Note: the PDK is modified. The flow below ran on ASAP7 with modified .lib files, in which the cells' delays, pin capacitances and power were randomly rescaled. The results are therefore not those of the original ASAP7. The other PDK files (.lef, .gds, wire RC) are unchanged.

--- config.mk ---
export PLATFORM = asap7
export DESIGN_NAME = frame_dispatch
export DESIGN_NICKNAME = d
export VERILOG_FILES = /design/src/rtl/frame_dispatch_pkg.sv /design/src/rtl/frame_dispatch_stats.sv /design/src/rtl/frame_dispatch.sv
export SDC_FILE = /design/constraint.sdc
export NUM_CORES = 1
export LEC_CHECK = 0
export BUFFER_PORTS_ARGS = -buffer_cell BUFx2_ASAP7_75t_R
export CAP_MARGIN = 20
export CORE_ASPECT_RATIO = 1.1
export CORE_MARGIN = 1.5
export CORE_UTILIZATION = 60
export CORNER = WC
export CTS_CLUSTER_SIZE = 30
export DETAILED_ROUTE_END_ITERATION = 7
export PLACE_DENSITY = 0.86
export RECOVER_POWER = 25
export SLEW_MARGIN = 30
export SYNTH_ARGS = -nofsm -noshare
export SYNTH_HDL_FRONTEND = slang
export SYNTH_SLANG_ARGS = --single-unit
export WC_NLDM_LIB_FILES = /design/modified/asap7sc7p5t_AO_RVT_SS_nldm_211120.lib /design/modified/asap7sc7p5t_INVBUF_RVT_SS_nldm_220122.lib /design/modified/asap7sc7p5t_OA_RVT_SS_nldm_211120.lib /design/modified/asap7sc7p5t_SIMPLE_RVT_SS_nldm_211120.lib /design/modified/asap7sc7p5t_SEQ_RVT_SS_nldm_220123.lib
--- constraint.sdc ---
# times in ps, capacitances in fF
create_clock -name clk -period 1050 [get_ports clk]
set_clock_uncertainty 15 [all_clocks]
set_input_delay 157.5 -clock clk [delete_from_list [all_inputs] [get_ports clk]]
set_output_delay 157.5 -clock clk [all_outputs]
set_load 10 [all_outputs]
--- src/rtl/frame_dispatch_pkg.sv ---
// frame_dispatch_pkg: shared encodings for the frame dispatch stage.
// State encoding, default frame limit, header and pointer field positions.
package frame_dispatch_pkg;

  localparam int MAX_LEN_DEF = 1536;

  localparam logic [1:0] S_IDLE = 2'd0;
  localparam logic [1:0] S_HDR1 = 2'd1;
  localparam logic [1:0] S_BODY = 2'd2;
  localparam logic [1:0] S_DROP = 2'd3;

  // pointer word: {bad, 4'b0, cnt[10:0]}
  localparam int PTR_BAD_BIT = 15;
  localparam int PTR_CNT_MSB = 10;

  // header byte 0: {len[11:8], egress_portmap[3:0]}
  localparam int HDR_MAP_MSB    = 3;
  localparam int HDR_MAP_LSB    = 0;
  localparam int HDR_LEN_HI_MSB = 7;
  localparam int HDR_LEN_HI_LSB = 4;

  function automatic logic [15:0] mk_ptr(input logic bad, input logic [PTR_CNT_MSB:0] cnt);
    logic [15:0] p;
    p = '0;
    p[PTR_BAD_BIT] = bad;
    p[PTR_CNT_MSB:0] = cnt;
    return p;
  endfunction

endpackage

--- src/rtl/frame_dispatch_stats.sv ---
// dispatch_stats: ok/bad/drop frame counters, wrap at 2^32.
// Pulses are re-registered so each count moves one cycle after its event.
module dispatch_stats (
  input  logic        clk,
  input  logic        rst,
  input  logic        ok_p,
  input  logic        bad_p,
  input  logic        drop_p,
  output logic [31:0] stat_ok,
  output logic [31:0] stat_bad,
  output logic [31:0] stat_drop
);

  logic ok_q, bad_q, drop_q;

  // delay event pulses one cycle, then accumulate
  always_ff @(posedge clk) begin
    if (rst) begin
      ok_q      <= 1'b0;
      bad_q     <= 1'b0;
      drop_q    <= 1'b0;
      stat_ok   <= '0;
      stat_bad  <= '0;
      stat_drop <= '0;
    end else begin
      ok_q      <= ok_p;
      bad_q     <= bad_p;
      drop_q    <= drop_p;
      stat_ok   <= stat_ok   + {31'd0, ok_q};
      stat_bad  <= stat_bad  + {31'd0, bad_q};
      stat_drop <= stat_drop + {31'd0, drop_q};
    end
  end

endmodule

--- src/rtl/frame_dispatch.sv ---
// frame_dispatch: replicates a tagged frame body into selected egress
// queues and commits one pointer per queue at end of frame.
// Optional FRAME_DISPATCH_STATS_EN adds ok/bad/drop frame counters.
module frame_dispatch
  import frame_dispatch_pkg::*;
#(
  parameter int MAX_LEN = MAX_LEN_DEF
) (
  input  logic        clk,
  input  logic        rst,
  input  logic        sof,
  input  logic        dv,
  input  logic [7:0]  data,
  output logic        bp0,
  output logic        bp1,
  output logic        bp2,
  output logic        bp3,
  input  logic [3:0]  q_space_ok,
  output logic [7:0]  q_din,
  output logic [3:0]  q_wr,
  output logic [15:0] q_ptr_din,
  output logic [3:0]  q_ptr_wr
`ifdef FRAME_DISPATCH_STATS_EN
  ,
  output logic [31:0] stat_ok,
  output logic [31:0] stat_bad,
  output logic [31:0] stat_drop
`endif
);

  localparam logic [11:0] MAX_CNT = 12'(MAX_LEN);

  logic [1:0]  state;
  logic [3:0]  mask, len_hi, bp_r;
  logic [11:0] cnt, len;
  logic        bad;
  logic        hdr_load, fin_bad;

  // header byte 0 is accepted from IDLE and also from BODY (back-to-back sof)
  assign hdr_load = sof && dv && (state == S_IDLE || state == S_BODY);
  assign fin_bad  = bad || (cnt != len);

  assign bp0 = bp_r[0];
  assign bp1 = bp_r[1];
  assign bp2 = bp_r[2];
  assign bp3 = bp_r[3];

  // dispatch FSM, egress datapath and backpressure register
  always_ff @(posedge clk) begin
    if (rst) begin
      state     <= S_IDLE;
      mask      <= '0;
      len_hi    <= '0;
      len       <= '0;
      cnt       <= '0;
      bad       <= 1'b0;
      q_din     <= '0;
      q_wr      <= '0;
      q_ptr_din <= '0;
      q_ptr_wr  <= '0;
      bp_r      <= 4'hF;
    end else begin
      q_wr     <= '0;
      q_ptr_wr <= '0;
      bp_r     <= ~q_space_ok;
      // mask frozen here; later q_space_ok changes don't touch this frame
      if (hdr_load) begin
        mask   <= data[HDR_MAP_MSB:HDR_MAP_LSB] & q_space_ok;
        len_hi <= data[HDR_LEN_HI_MSB:HDR_LEN_HI_LSB];
        cnt    <= '0;
        bad    <= 1'b0;
      end
      case (state)
        S_IDLE: if (hdr_load) state <= S_HDR1;
        S_HDR1: begin
          if (dv) begin
            len   <= {len_hi, data};
            state <= (mask == 4'd0) ? S_DROP : S_BODY;
          end else begin
            state <= S_IDLE;
          end
        end
        S_BODY: begin
          if (dv && sof) begin
            // cut-off frame is committed bad while the new header is latched
            q_ptr_wr  <= mask;
            q_ptr_din <= mk_ptr(1'b1, cnt[PTR_CNT_MSB:0]);
            state     <= S_HDR1;
          end else if (dv) begin
            q_din <= data;
            if (cnt < MAX_CNT) begin
              q_wr <= mask;
              cnt  <= cnt + 12'd1;
            end else begin
              bad <= 1'b1;
            end
          end else begin
            q_ptr_wr  <= mask;
            q_ptr_din <= mk_ptr(fin_bad, cnt[PTR_CNT_MSB:0]);
            state     <= S_IDLE;
          end
        end
        S_DROP: if (!dv) state <= S_IDLE;
        default: state <= S_IDLE;
      endcase
    end
  end

`ifdef FRAME_DISPATCH_STATS_EN
  logic ev_ok, ev_bad, ev_drop;

  // one-cycle event strobes aligned with the committing/dropping edge
  always_comb begin
    ev_drop = (state == S_HDR1) && (!dv || mask == 4'd0);
    ev_ok   = (state == S_BODY) && !dv && !fin_bad;
    ev_bad  = (state == S_BODY) && ((dv && sof) || (!dv && fin_bad));
  end

  dispatch_stats u_stats (
    .clk       (clk),
    .rst       (rst),
    .ok_p      (ev_ok),
    .bad_p     (ev_bad),
    .drop_p    (ev_drop),
    .stat_ok   (stat_ok),
    .stat_bad  (stat_bad),
    .stat_drop (stat_drop)
  );
`endif

endmodule
--- asap7_excerpts/config.mk ---
# Excerpt of asap7/config.mk
# The design's config.mk overrides what is set with ?=.
export DONT_USE_CELLS          = *x1p*_ASAP7* *xp*_ASAP7*
export DONT_USE_CELLS          += SDF* ICG*
export IO_PLACER_H             ?= M4
export IO_PLACER_V             ?= M5
export MIN_ROUTING_LAYER       ?= M2
export MIN_CLK_ROUTING_LAYER   ?= M4
export MAX_ROUTING_LAYER       ?= M7
--- asap7_excerpts/tech.lef ---
# Excerpt of asap7/lef/asap7_tech_1x_201209.lef
LAYER M2
  TYPE ROUTING ;
  DIRECTION HORIZONTAL ;
  WIDTH 0.018 ;
  PITCH 0.045 0.036 ;
END M2
LAYER M3
  TYPE ROUTING ;
  DIRECTION VERTICAL ;
  PITCH 0.036 ;
  WIDTH 0.018 ;
END M3
LAYER M4
  TYPE ROUTING ;
  DIRECTION HORIZONTAL ;
  PITCH 0.048 ;
  WIDTH 0.024 ;
END M4
LAYER M5
  TYPE ROUTING ;
  DIRECTION VERTICAL ;
  PITCH 0.048 ;
  WIDTH 0.024 ;
END M5
LAYER M6
  TYPE ROUTING ;
  DIRECTION HORIZONTAL ;
  PITCH 0.064 ;
  WIDTH 0.032 ;
END M6
LAYER M7
  TYPE ROUTING ;
  DIRECTION VERTICAL ;
  PITCH 0.064 ;
  WIDTH 0.032 ;
  TYPE ROUTING ;
  DIRECTION VERTICAL ;
END M7
# Excerpt of asap7/lef/asap7sc7p5t_28_R_1x_220121a.lef
SITE asap7sc7p5t
  CLASS CORE ;
  SIZE 0.054 BY 0.270 ;
END asap7sc7p5t
--- asap7_excerpts/setRC.tcl ---
# Excerpt of asap7/setRC.tcl
# Resistance in kohm and capacitance in fF, per um of wire. Final timing uses extracted values instead.
set_layer_rc -layer M2 -resistance 4.62311E-02 -capacitance 1.84542E-01
set_layer_rc -layer M3 -resistance 3.63251E-02 -capacitance 1.53955E-01
set_layer_rc -layer M4 -resistance 2.03083E-02 -capacitance 1.89434E-01
set_layer_rc -layer M5 -resistance 1.93005E-02 -capacitance 1.71593E-01
set_layer_rc -layer M6 -resistance 1.18619E-02 -capacitance 1.76146E-01
set_layer_rc -layer M7 -resistance 1.25311E-02 -capacitance 1.47030E-01
set_wire_rc -signal -resistance 3.23151E-02 -capacitance 1.73323E-01
set_wire_rc -clock -resistance 5.13971E-02 -capacitance 1.44549E-01
--- asap7_excerpts/modified/cells.lib ---
/* Modified .lib (not the original ASAP7 values) */
/* Excerpt of the modified library that the flow read. It holds, for a selection of cell families,
   the type with the most instances after synthesis (run 1). Some cells of the worst setup path
   after layout (run 1) are included. Delay tables are given for some arcs of that path, cut to the
   rows and columns near its slews and loads. Further tables are examples, with their first few
   index points only. All files have the units and conditions of the first. Everything else is left
   out. */
/* /design/modified/asap7sc7p5t_AO_RVT_SS_nldm_211120.lib (modified) */
library (asap7sc7p5t_AO_RVT_SS_nldm_211120) {
  delay_model : table_lookup;
  capacitive_load_unit (1,ff);
  leakage_power_unit : "1pW";
  time_unit : "1ps";
  voltage_unit : "1V";
  nom_voltage : 0.63;
  lu_table_template (delay_template_7x7_x1) {
    variable_1 : input_net_transition;
    variable_2 : total_output_net_capacitance;
  }
  cell (AOI21x1_ASAP7_75t_R) {
    area : 0.11664;
    leakage_power () {
      value : 1808.77;
    }
    pin (Y) {
      direction : output;
      function : "(!A1 * !B) + (!A2 * !B)";
      timing () {
        related_pin : "A1";
        timing_sense : negative_unate;
        timing_type : combinational;
        cell_rise (delay_template_7x7_x1) {
          index_1 ("5, 10");
          index_2 ("0.36, 0.72, 1.44");
          values ( \
            "10.3583, 12.4723, 16.5428", \
            "11.3807, 13.5102, 17.6395" \
          );
        }
      }
    }
    pin (A1) {
      direction : input;
      capacitance : 1.19416;
    }
    pin (A2) {
      direction : input;
      capacitance : 1.02701;
    }
    pin (B) {
      direction : input;
      capacitance : 1.23697;
    }
  }
}
/* /design/modified/asap7sc7p5t_INVBUF_RVT_SS_nldm_220122.lib (modified) */
library (asap7sc7p5t_INVBUF_RVT_SS_nldm_211120) {
  lu_table_template (delay_template_7x7_x1) {
    variable_1 : input_net_transition;
    variable_2 : total_output_net_capacitance;
  }
  power_lut_template (power_template_7x7_x1) {
    variable_1 : input_transition_time;
    variable_2 : total_output_net_capacitance;
  }
  cell (BUFx2_ASAP7_75t_R) {
    area : 0.0729;
    leakage_power () {
      value : 1188.12;
    }
    pin (Y) {
      direction : output;
      function : "A";
      timing () {
        related_pin : "A";
        timing_sense : positive_unate;
        timing_type : combinational;
        cell_rise (delay_template_7x7_x1) {
          index_1 ("5, 10, 20");
          index_2 ("1.44, 2.88, 5.76");
          values ( \
            "22.4545, 27.3284, 36.2162", \
            "24.1999, 29.0956, 37.8919", \
            "27.5052, 32.3568, 41.2527" \
          );
        }
      }
      internal_power () {
        related_pin : "A";
        rise_power (power_template_7x7_x1) {
          index_1 ("5, 10");
          index_2 ("1.44, 2.88");
          values ( \
            "0.261544, 0.273457", \
            "0.257928, 0.269442" \
          );
        }
      }
    }
    pin (A) {
      direction : input;
      capacitance : 0.43559;
    }
  }
  cell (INVx1_ASAP7_75t_R) {
    area : 0.04374;
    leakage_power () {
      value : 650.585;
    }
    pin (Y) {
      direction : output;
      function : "!A";
      timing () {
        related_pin : "A";
        timing_sense : negative_unate;
        timing_type : combinational;
        cell_rise (delay_template_7x7_x1) {
          index_1 ("5, 10, 20");
          index_2 ("0.72, 1.44");
          values ( \
            "8.84307, 13.0147", \
            "10.4179, 14.6183", \
            "13.5369, 17.8256" \
          );
        }
      }
    }
    pin (A) {
      direction : input;
      capacitance : 0.688732;
    }
  }
}
/* /design/modified/asap7sc7p5t_OA_RVT_SS_nldm_211120.lib (modified) */
library (asap7sc7p5t_OA_RVT_SS_nldm_211120) {
  lu_table_template (delay_template_7x7_x1) {
    variable_1 : input_net_transition;
    variable_2 : total_output_net_capacitance;
  }
  power_lut_template (power_template_7x7_x1) {
    variable_1 : input_transition_time;
    variable_2 : total_output_net_capacitance;
  }
  cell (OA211x2_ASAP7_75t_R) {
    area : 0.11664;
    leakage_power () {
      value : 1571.3;
    }
    pin (Y) {
      direction : output;
      function : "(A1 * B * C) + (A2 * B * C)";
      timing () {
        related_pin : "A2";
        timing_sense : positive_unate;
        timing_type : combinational;
        cell_fall (delay_template_7x7_x1) {
          index_1 ("40, 80, 160");
          index_2 ("1.44, 2.88, 5.76");
          values ( \
            "87.957, 97.1691, 111.822", \
            "106.523, 115.712, 130.404", \
            "133.877, 143.786, 159.041" \
          );
        }
      }
      internal_power () {
        related_pin : "C";
        when : "(!A1 * A2 * B)";
        rise_power (power_template_7x7_x1) {
          index_1 ("5, 10");
          index_2 ("1.44, 2.88, 5.76");
          values ( \
            "0.21198, 0.217535, 0.225433", \
            "0.210983, 0.216555, 0.224526" \
          );
        }
      }
    }
    pin (A1) {
      direction : input;
      capacitance : 0.402741;
    }
    pin (A2) {
      direction : input;
      capacitance : 0.428449;
    }
    pin (B) {
      direction : input;
      capacitance : 0.324798;
    }
    pin (C) {
      direction : input;
      capacitance : 0.333889;
    }
  }
  cell (OA21x2_ASAP7_75t_R) {
    area : 0.10206;
    pin (Y) {
      direction : output;
      function : "(A1 * B) + (A2 * B)";
      timing () {
        related_pin : "A1";
        timing_sense : positive_unate;
        timing_type : combinational;
        cell_fall (delay_template_7x7_x1) {
          index_1 ("10, 20, 40");
          index_2 ("1.44, 2.88, 5.76");
          values ( \
            "56.765, 64.7553, 77.8698", \
            "60.2304, 68.2446, 81.3503", \
            "67.3973, 75.3587, 88.4754" \
          );
        }
      }
    }
    pin (A1) {
      direction : input;
      capacitance : 0.456574;
    }
    pin (A2) {
      direction : input;
      capacitance : 0.483202;
    }
    pin (B) {
      direction : input;
      capacitance : 0.473131;
    }
  }
}
/* /design/modified/asap7sc7p5t_SIMPLE_RVT_SS_nldm_211120.lib (modified) */
library (asap7sc7p5t_SIMPLE_RVT_SS_nldm_211120) {
  lu_table_template (delay_template_7x7_x1) {
    variable_1 : input_net_transition;
    variable_2 : total_output_net_capacitance;
  }
  cell (AND3x1_ASAP7_75t_R) {
    area : 0.08748;
    leakage_power () {
      value : 738.822;
    }
    pin (Y) {
      direction : output;
      function : "(A * B * C)";
      timing () {
        related_pin : "A";
        timing_sense : positive_unate;
        timing_type : combinational;
        cell_rise (delay_template_7x7_x1) {
          index_1 ("5, 10");
          index_2 ("0.72, 1.44, 2.88");
          values ( \
            "31.0685, 36.7203, 46.5253", \
            "32.2412, 37.8597, 47.6928" \
          );
        }
      }
    }
    pin (A) {
      direction : input;
      capacitance : 0.707782;
    }
    pin (B) {
      direction : input;
      capacitance : 0.659362;
    }
    pin (C) {
      direction : input;
      capacitance : 0.658342;
    }
  }
  cell (NAND2x1_ASAP7_75t_R) {
    area : 0.08748;
    leakage_power () {
      value : 724.129;
    }
    pin (Y) {
      direction : output;
      function : "(!A) + (!B)";
      timing () {
        related_pin : "A";
        timing_sense : negative_unate;
        timing_type : combinational;
        cell_rise (delay_template_7x7_x1) {
          index_1 ("5, 10");
          index_2 ("0.72, 1.44");
          values ( \
            "15.7, 20.6783", \
            "17.4246, 22.4456" \
          );
        }
      }
    }
    pin (A) {
      direction : input;
      capacitance : 1.12838;
    }
    pin (B) {
      direction : input;
      capacitance : 1.12782;
    }
  }
  cell (NOR2x1_ASAP7_75t_R) {
    area : 0.08748;
    leakage_power () {
      value : 946.771;
    }
    pin (Y) {
      direction : output;
      function : "(!A * !B)";
      timing () {
        related_pin : "A";
        timing_sense : negative_unate;
        timing_type : combinational;
        cell_rise (delay_template_7x7_x1) {
          index_1 ("5, 10, 20");
          index_2 ("0.72, 1.44");
          values ( \
            "18.5465, 24.7311", \
            "20.7171, 26.9477", \
            "24.4749, 30.752" \
          );
        }
      }
    }
    pin (A) {
      direction : input;
      capacitance : 1.19406;
    }
    pin (B) {
      direction : input;
      capacitance : 1.21368;
    }
  }
  cell (OR3x1_ASAP7_75t_R) {
    area : 0.08748;
    leakage_power () {
      value : 1165.69;
    }
    pin (Y) {
      direction : output;
      function : "(A) + (B) + (C)";
    }
    pin (A) {
      direction : input;
      capacitance : 0.543687;
    }
    pin (B) {
      direction : input;
      capacitance : 0.505794;
    }
    pin (C) {
      direction : input;
      capacitance : 0.50631;
    }
  }
  cell (OR5x1_ASAP7_75t_R) {
    area : 0.11664;
    pin (Y) {
      direction : output;
      function : "(A) + (B) + (C) + (D) + (E)";
      timing () {
        related_pin : "C";
        timing_sense : positive_unate;
        timing_type : combinational;
        cell_fall (delay_template_7x7_x1) {
          index_1 ("80, 160, 320");
          index_2 ("5.76, 11.52");
          values ( \
            "153.554, 194.448", \
            "167.439, 209.229", \
            "188.037, 230.369" \
          );
        }
      }
      timing () {
        related_pin : "E";
        timing_sense : positive_unate;
        timing_type : combinational;
        cell_fall (delay_template_7x7_x1) {
          index_1 ("40, 80, 160");
          index_2 ("1.44, 2.88");
          values ( \
            "110.714, 125.506", \
            "117.511, 132.242", \
            "126.083, 141.343" \
          );
        }
      }
    }
    pin (A) {
      direction : input;
      capacitance : 0.478227;
    }
    pin (B) {
      direction : input;
      capacitance : 0.430392;
    }
    pin (C) {
      direction : input;
      capacitance : 0.428862;
    }
    pin (D) {
      direction : input;
      capacitance : 0.430129;
    }
    pin (E) {
      direction : input;
      capacitance : 0.466953;
    }
  }
  cell (TIELOx1_ASAP7_75t_R) {
    area : 0.04374;
    leakage_power () {
      value : 1.78757;
    }
    pin (L) {
      direction : output;
      function : "0";
    }
  }
  cell (XOR2x2_ASAP7_75t_R) {
    area : 0.16038;
    leakage_power () {
      value : 3291.53;
    }
    pin (Y) {
      direction : output;
      function : "(A * !B) + (!A * B)";
      timing () {
        related_pin : "A";
        timing_sense : positive_unate;
        timing_type : combinational;
        when : "!B";
        cell_rise (delay_template_7x7_x1) {
          index_1 ("5, 10, 20");
          index_2 ("1.44, 2.88");
          values ( \
            "27.8611, 33.0108", \
            "29.0896, 34.2283", \
            "31.2059, 36.3444" \
          );
        }
      }
    }
    pin (A) {
      direction : input;
      capacitance : 0.745584;
    }
    pin (B) {
      direction : input;
      capacitance : 0.793017;
    }
  }
}
/* /design/modified/asap7sc7p5t_SEQ_RVT_SS_nldm_220123.lib (modified) */
library (asap7sc7p5t_SEQ_RVT_SS_nldm_220123) {
  lu_table_template (delay_template_7x7) {
    variable_1 : input_net_transition;
    variable_2 : total_output_net_capacitance;
  }
  power_lut_template (passive_power_template_7x1) {
    variable_1 : input_transition_time;
  }
  cell (DFFHQNx1_ASAP7_75t_R) {
    area : 0.2916;
    leakage_power () {
      value : 1825.98;
    }
    pin (QN) {
      direction : output;
      function : "IQN";
      timing () {
        related_pin : "CLK";
        timing_sense : non_unate;
        timing_type : rising_edge;
        cell_fall (delay_template_7x7) {
          index_1 ("20, 40, 80, 160");
          index_2 ("5.76, 11.52");
          values ( \
            "133.183, 169.304", \
            "141.111, 177.297", \
            "153.433, 189.632", \
            "170.74, 206.98" \
          );
        }
      }
    }
    pin (CLK) {
      direction : input;
      capacitance : 0.451104;
      internal_power () {
        when : "(!D * !QN)";
        fall_power (passive_power_template_7x1) {
          index_1 ("5, 10, 20");
          values ( \
            "0.500945, 0.498611, 0.494063" \
          );
        }
      }
    }
    pin (D) {
      direction : input;
      capacitance : 0.529973;
    }
    ff (IQN,IQNN) {
      clocked_on : "CLK";
      next_state : "!D";
    }
  }
}
Results with the modified .lib:
# Yosys cells after proc, flatten, opt, wreduce, memory -nomap -nowiden
# Index checks and enable logic that the tools add are counted.
# totals
wordCells	56
register_bits	71
in_bits	16
out_inout_bits	36
# op_classes
n_bitwise	6
eq_ne	6
n_mux	20
addsub	1
n_reduce_logical	11
n_lt_le_gt_ge	1
# op_table
operator	count
$mux W12	5
$mux W16	2
$add A12 B1 Y12 const B	1
$lt A12 B11 Y1 const B	1
$ne A12 B12 Y1	1
$mux W2	4
$mux W4	2
$pmux W2 S4	1
$mux W1	6
$reduce_or A5 Y1	1
$and A4 B4 Y4	1
$eq A2 B2 Y1 const B	2
$logic_not A4 Y1	1
$not A1 Y1	4
$not A4 Y4	1
$reduce_and A2 Y1	2
$reduce_and A3 Y1	1
$eq A2 B1 Y1 const B	1
$logic_and A1 B1 Y1	2
$logic_not A2 Y1	1
$logic_or A1 B1 Y1	2
$ne A2 B1 Y1 const B	1
$ne A2 B2 Y1 const B	1
$reduce_or A2 Y1	1

# Depth between registers and ports, before layout
# Gate-level depths: netlist (run 1).
# depth
word_depth	8
depth_mapped	8
depth_no_buf	4

# Worst setup path before layout (run 1)
# OpenSTA, ideal clock, no wires.
# synth_timing
path_kind	input -> register
startpoint	input dv
endpoint	register cnt[10]
setup_ps	34.8
setup_slack_ps	496.1
t_arrival_ps	504.1
required_time_ps	1000.2
n_path_buf	2
stages	6
path_cell_list	BUFx2 NAND2x1 OR4x1 BUFx2 OR4x1 AOI21x1
# synth_between
elab_chain_len	7
# synth_rtl
element	line_no	source
start: declaration	frame_dispatch.sv:12	input logic dv,
$logic_and A1 B1 Y1	frame_dispatch.sv:40, frame_dispatch.sv:84	
$logic_and A1 B1 Y1	frame_dispatch.sv:40	assign hdr_load = sof && dv && (state == S_IDLE || state == S_BODY);
$mux W12	frame_dispatch.sv:67	if (hdr_load) begin
$mux W12	frame_dispatch.sv:91	if (cnt < MAX_CNT) begin
$mux W12	frame_dispatch.sv:89	end else if (dv) begin
$mux W12	frame_dispatch.sv:84	if (dv && sof) begin
$mux W12 (*)	frame_dispatch.sv:73	case (state)
end signal: assignment	frame_dispatch.sv:93	cnt <= cnt + 12'd1;
end: declaration	frame_dispatch.sv:35	logic [11:0] cnt, len;
# Every way passes the cells marked *; elsewhere a longest branch is shown, timed or not.
# A chain may end at the register's enable or synchronous reset.

# Worst setup path after layout (run 1)
# layout_timing
startpoint	register cnt[2]
endpoint	register cnt[9]
# layout_between
elab_chain_len	5
word_cells_on_any_way	6
cone_classes	add/sub: 1; order compare: 1; mux: 4
# layout_rtl
element	line_no
$add A12 B1 Y12 or $lt A12 B11 Y1 (tied branches)	frame_dispatch.sv:93, frame_dispatch.sv:91
$mux W12 (*)	frame_dispatch.sv:91
$mux W12 (*)	frame_dispatch.sv:89
$mux W12 (*)	frame_dispatch.sv:84
$mux W12 (*)	frame_dispatch.sv:73
# Marks and branches as above.

# The excerpt's cells in the synthesized netlist (run 1)
# synth_cell_usage
cell	count	area_um2
DFFHQNx1	67	19.537
BUFx2	66	4.811
INVx1	50	2.187
OA211x2	41	4.782
NAND2x1	36	3.149
NOR2x1	14	1.225
OR3x1	13	1.137
OA21x2	12	1.225
XOR2x2	10	1.604
AND3x1	9	0.787
OR5x1	5	0.583
AOI21x1	2	0.233
TIELOx1	1	0.044
other types (11)	34	4.010
total	360	45.315

# Worst setup path after layout (run 1), arc by arc
# Loads are pin plus wire capacitance. Wire resistance can move a delay away from a plain table lookup.
# layout_path_start
path_kind	register -> register
launch_clock_arrival_ps	84.8
# layout_arcs
cell	arc	edges	input_wire_delay_ps	input_slew_ps	fanout	load_fF	cell_delay_ps
DFFHQNx1	CLK to QN	rise to fall	0.0	50.7	7	5.85	144.7
OR5x1	C to Y	fall to fall	0.7	97.9	8	7.27	167.0
OR5x1	E to Y	fall to fall	0.8	126.3	2	1.95	127.7
OA211x2	A2 to Y	fall to fall	0.1	54.9	1	0.58	89.3
OA21x2	A1 to Y	fall to fall	0.0	30.1	1	0.59	59.1
# layout_path_end
t_arrival_ps	674.2
required_time_ps	1120.0
setup_slack_ps	445.7

Results with the modified .lib:
==> flow_summary_export.csv, run 1 <==
group,metric,value,unit
run_status,outcome,"finished clean",
final_layout,fillers,407,
timing,setup_slack,446,ps
placed_design,preCtsSetupSlack,451,ps
global_route,track_usage,0.0636,
logic_synthesis,ys_types,24,
flow_run,max_cap_viol_count,0,
clocking,clk_pin_slew,51,ps
final_layout,syn2layout_area_growth,5.79,%
logic_synthesis,synth.yosys.seq_area_share,0.431,
clocking,postCtsSetupRepairBufs,0,
clocking,cts_repair_resize_count,0,
detailed_routing,m4_length,55,µm
critical_path,crit_top_cell,"OR5x1",
detailed_routing,route.layer.m2.wl,283,µm
detailed_routing,drtIter0Drc,85,
logic_synthesis,synth_ff_type,"DFFHQNx1",
critical_path,crit_fanout,8,
detailed_routing,first_pass_iters,4,
final_layout,final_common_cell,"DFFHQNx1",
timing,rsz0062_at_grt,"false",
hold_path,hp-class,"in -> reg",
detailed_routing,drc_errors,0,
floorplan,coreArea,73.6,µm²
floorplan,rows,33,
detailed_routing,ant_nets,0,
logic_synthesis,ys_ff_latch,67,
timing,hold_slack,58.1,ps
floorplan,die_area,137,µm²
timing,max_freq,1650,MHz
clocking,ctsHoldBuffers,0,
placed_design,dp_hpwl,515,µm
critical_path,arrival,674,ps
timing,period_minus_slack,604,ps
detailed_routing,wl_per_cell,1.60,µm
timing,tightest_slew,152,ps
detailed_routing,routed_wl,690,µm
power_and_ir_drop,ir_drop,0.933,mV
clocking,htree_levels,3,
logic_synthesis,yosys_warnings,1,
timing,drv_slew,0,
clocking,cts_sinks,67,
placed_design,place_congestion,0.508,
clocking,cts-root-buf,"BUFx2",
critical_path,cp_cell_sequence,"OR5x1 -> OR5x1 -> OA211x2 -> OA21x2",
critical_path,criticalPathCategory,"reg -> reg",
global_route,grt_pass1_vias,2465,
clocking,clk_latency,86,ps
floorplan,die_h,12.1,µm
logic_synthesis,synth.cell_area,45.3,µm²
detailed_routing,via_count,2704,
floorplan,design.portCount,52,
timing,setup_viol,0,
power_and_ir_drop,power_density,2710,nW/µm²
final_layout,antenna-diode-count,0,
timing,hold_viol_final,0,
detailed_routing,viasPerCell,6.26,
global_route,grt_pass1_wl,1.12,mm
logic_synthesis,synth.avg_cell_area,0.126,µm²
clocking,cts_tree,"done",
final_layout,layout_common_cells,"67 x DFFHQNx1, 60 x BUFx2, 50 x INVx1",
critical_path,endpoint_kind,"flip-flop",
floorplan,dieWidth,11.3,µm
final_layout,nets,377,
global_route,grt_overflow,0,
final_layout,drive_gt1_frac,0.396,
detailed_routing,dr_wl_m3,320,µm
placed_design,portBuffers,47,
global_route,grt_max_degree,53,
critical_path,worst_ep_required_time,1120,ps
logic_synthesis,synthArstFlopShare,0,
clocking,numCtsBuffers,9,
clocking,clk_path_buf_depth,2,
logic_synthesis,syn_inst,360,
power_and_ir_drop,p_leak,445,nW
timing,max_slew_margin,0.525,
critical_path,crit_path_start_kind,"flip-flop",
timing,setup-tns-final,0,ps
timing,period_share,0.576,
floorplan,initial_core_util,0.616,
critical_path,slowest_delay,167,ps
critical_path,slowest_stage,"OR5x1",
## where the power goes
group | leakage (nW) | internal, mW | switching, mW | total (mW)
combinational | 329 | 0.00695 | 0.00654 | 0.0138
clock | 15.6 | 0.0257 | 0.0220 | 0.0477
sequential | 101 | 0.0674 | 0.000963 | 0.0685
total | 445 | 0.100 | 0.0295 | 0.130
## cell usage after synthesis, types with 3 or more instances
library cell | count | area, µm²
OA21x2 | 12 | 1.22
INVx1 | 50 | 2.19
AND3x1 | 9 | 0.787
XOR2x2 | 10 | 1.60
OA211x2 | 41 | 4.78
OR2x2 | 6 | 0.525
BUFx6f | 3 | 0.437
NOR2x1 | 14 | 1.22
NAND2x1 | 36 | 3.15
BUFx2 | 66 | 4.81
OAI21x1 | 7 | 0.816
OR5x1 | 5 | 0.583
OR4x1 | 5 | 0.510
OR3x1 | 13 | 1.14
NOR3x1 | 5 | 0.802
DFFHQNx1 | 67 | 19.5
## layout make-up
class / instances / area (µm²) / area share
Timing Repair Buffer: 57 / 4.48 / 0.0934
Multi-Input combinational cell: 172 / 18.2 / 0.380
Sequential cell: 67 / 19.5 / 0.408
Clock buffer: 11 / 1.06 / 0.0222
Tie cell: 4 / 0.175 / 0.00365
Inverter: 50 / 2.19 / 0.0456
Clock inverter: 5 / 0.365 / 0.00760
Tap cell: 66 / 1.92 / 0.0401
## per-stage QoR
stage	area (µm²)	power [mW]	utilization	instances
floorplan	45.4	0.0841	-	363
global placement	45.7	0.0845	0.621	409
detailed placement	46.2	0.0848	0.627	412
CTS	47.6	0.130	0.647	428
global route	47.9	0.133	0.651	432
finish	47.9	0.130	0.651	432
## critical path, delay by kind of cell (launching register included)
kind             cells  cell delay, ps
AO/OA/AOI/OAI        2             148
AND/OR/NAND/NOR      2             295
flip-flops           1             145
## state kept, by name, indices dropped and copies added, names as in the netlist, 2 cells and up
signal,cells
state,2
q_din,8
len_hi,4
q_wr,4
q_ptr_wr,4
bp_r,4
mask,4
cnt,12
q_ptr_din,12
len,12
## final timing paths
kind	to	from	cells past startpoint	slack, ps
worst max-delay path	cnt[9]	cnt[2]	4	446
worst min-delay path	bp_r[3]	q_space_ok[3]	2	58
worst max register to register	cnt[9]	cnt[2]	4	446
worst min register to register	cnt[4]	cnt[4]	1	98
## kinds of logic (layout without fill, tap and decap cells)
| kind of cell | Yosys count | in the layout | share of synthesized area |
|---|---|---|---|
| xor+xnor | 11 | 11 | 0.0389 |
| other cells | 1 | 4 | 0.000965 |
| simple gates | 97 | 97 | 0.201 |
| flops | 67 | 67 | 0.431 |
| compound gates | 64 | 64 | 0.162 |
| buf+inv | 120 | 123 | 0.166 |
## layer usage
layer	share of wire	vias up	GRT usage
M7	0	-	0
M6	0	0	0
M2	0.41	1421	0.140
M4	0.080	37	0.0314
M3	0.46	122	0.118
M5	0.043	0	0.0239
M1	-	1124	-
Note: power is estimated with default switching activity, not from simulation.
==> run 2: changes to the inputs <==
--- a/config.mk
+++ b/config.mk
@@ -9,11 +9,11 @@
 export CAP_MARGIN = 20
 export CORE_ASPECT_RATIO = 1.1
 export CORE_MARGIN = 1.5
-export CORE_UTILIZATION = 60
+export CORE_UTILIZATION = 52
 export CORNER = WC
 export CTS_CLUSTER_SIZE = 30
 export DETAILED_ROUTE_END_ITERATION = 7
-export PLACE_DENSITY = 0.86
+export PLACE_DENSITY = 0.8
 export RECOVER_POWER = 25
 export SLEW_MARGIN = 30
 export SYNTH_ARGS = -nofsm -noshare
==> constraint.sdc (replaced) <==
# times in ps, capacitances in fF
create_clock -name clk -period 500 [get_ports clk]
set_clock_uncertainty 15 [all_clocks]
set_input_delay 75 -clock clk [delete_from_list [all_inputs] [get_ports clk]]
set_output_delay 75 -clock clk [all_outputs]
set_load 10 [all_outputs]
Results with the modified .lib:
==> flow_summary_export.csv, run 2 (synthesis results as in run 1) <==
group,metric,value,unit
run_status,outcome,"finished clean",
timing,setup_slack,13.7,ps
critical_path,arrival,552,ps
timing,setup-tns-final,0,ps
floorplan,rows,35,
critical_path,path_buf_inv,1,
global_route,grt_overflow,0,
final_layout,layout_common_cells,"68 x BUFx2, 67 x DFFHQNx1, 50 x INVx1",
global_route,grt_pass1_vias,2660,
timing,tightest_slew,273,ps
placed_design,portBuffers,47,
timing,rsz0062_at_grt,"false",
final_layout,drive_gt1_frac,0.432,
final_layout,multi_input_area,18.2,µm²
critical_path,crit_fanout,6,
power_and_ir_drop,ir_drop,2.01,mV
timing,max_freq,2060,MHz
critical_path,slowest_delay,114,ps
timing,period_minus_slack,486,ps
final_layout,final_util,0.598,
timing,max_slew_margin,0.145,
detailed_routing,drc_errors,0,
clocking,numCtsBuffers,9,
floorplan,die_h,12.8,µm
final_layout,nets,400,
final_layout,antenna-diode-count,0,
detailed_routing,m4_length,68,µm
clocking,htree_levels,3,
floorplan,dieWidth,11.9,µm
critical_path,r2r_end,"cnt[7]",
global_route,grt_pass1_wl,1.19,mm
critical_path,crit_path_start_kind,"flip-flop",
floorplan,design.portCount,52,
final_layout,fillers,451,
detailed_routing,dr_wl_m3,368,µm
critical_path,slowest_stage,"OR5x1",
detailed_routing,first_pass_iters,4,
power_and_ir_drop,power,0.286,mW
final_layout,final_common_cell,"BUFx2",
placed_design,dp_hpwl,564,µm
final_layout,syn2layout_area_growth,10.5,%
final_layout,reg.largest.list,"cnt: 12 flops, len: 12 flops, q_ptr_din: 12 flops",
hold_path,min_to,"cnt[10]",
critical_path,cp_cell_sequence,"OR5x1 -> BUFx3 -> OR3x1 -> OA211x2 -> OA21x2",
critical_path,criticalPathCategory,"reg -> reg",
floorplan,die_area,152,µm²
floorplan,coreArea,83.7,µm²
detailed_routing,viasPerCell,6.18,
detailed_routing,via_count,2836,
clocking,postCtsSetupRepairBufs,0,
detailed_routing,ant_nets,0,
detailed_routing,route.layer.m2.wl,264,µm
final_layout,final-seq-area,19.5,µm²
timing,period_share,0.973,
global_route,track_usage,0.0614,
critical_path,crit_start,"cnt[3]",
placed_design,preCtsSetupSlack,26.2,ps
clocking,cts_sinks,67,
global_route,grt_max_degree,30,
timing,drv_slew,0,
placed_design,place_congestion,0.523,
clocking,cts-root-buf,"BUFx2",
critical_path,reg2reg_from,"cnt[3]",
flow_run,max_cap_viol_count,0,
timing,hold_viol_final,0,
hold_path,hp-start,"rst",
power_and_ir_drop,power_density,5710,nW/µm²
critical_path,crit_family,"simple AND/OR/NAND/NOR gates",
detailed_routing,routed_wl,741,µm
critical_path,ff2ff_setup_slack,14,ps
detailed_routing,wl_per_cell,1.61,µm
detailed_routing,drtIter0Drc,107,
critical_path,ff2ff_path_depth,5,
timing,hold_slack,8.94,ps
power_and_ir_drop,p_leak,470,nW
clocking,clk_latency,85,ps
hold_path,hp-class,"in -> reg",
timing,setup_viol,0,
critical_path,endpoint_kind,"flip-flop",
clocking,clk_pin_slew,52,ps
clocking,cts_tree,"done",
hold_path,hold_depth,3,
floorplan,initial_core_util,0.541,
critical_path,worst_ep_required_time,566,ps
clocking,clk_path_buf_depth,2,
[run 2: final cells by class]
type / instances / area share
clock inverters: 4 / 0.00612
inverters: 50 / 0.0437
tie cells: 4 / 0.00350
repair buffers: 80 / 0.126
clock buffers: 12 / 0.0256
flip-flops and latches: 67 / 0.390
multi-input cells: 172 / 0.364
well taps: 70 / 0.0408
[run 2: per-layer routing]
metal / up-vias / part of all wire / GRT usage
M7: - / 0 / 0
M3: 149 / 0.50 / 0.120
M4: 48 / 0.092 / 0.0284
M6: 0 / 0 / 0
M1: 1170 / - / -
M5: 0 / 0.055 / 0.0263
M2: 1469 / 0.36 / 0.127
[run 2: worst max-delay path by stage]
stage	endpoint	slack [ps]	cells after the start
global placement	cnt[7]	30	5
global route	cnt[7]	6	5
finish	cnt[7]	14	5
CTS	cnt[7]	16	5
detailed placement	cnt[7]	26	5
floorplan	cnt[9]	-21	6
[run 2: stage by stage]
step	area [µm²]	std cells
5_1_grt	50.1	459
3_5_place_dp	47.8	433
6_report	50.1	459
2_1_floorplan	45.4	363
4_1_cts	50.2	459
3_3_place_gp	47.8	433
[run 2: repair_timing]
action / CTS / global route
hold endpoints to repair: 6 / 0
resized for setup: 0 / 0
hold buffers: 10 / 0
[run 2: worst register-to-register path: stages (launching register included)]
cell	delay, ps
DFFHQNx1	106
OR5x1	114
BUFx3	44
OR3x1	66
OA211x2	78
OA21x2	59
[run 2: where the power goes]
group / switching [mW] / total (mW) / internal, mW
clock: 0.0454 / 0.112 / 0.0662
combinational: 0.0143 / 0.0307 / 0.0160
sequential: 0.00177 / 0.144 / 0.142
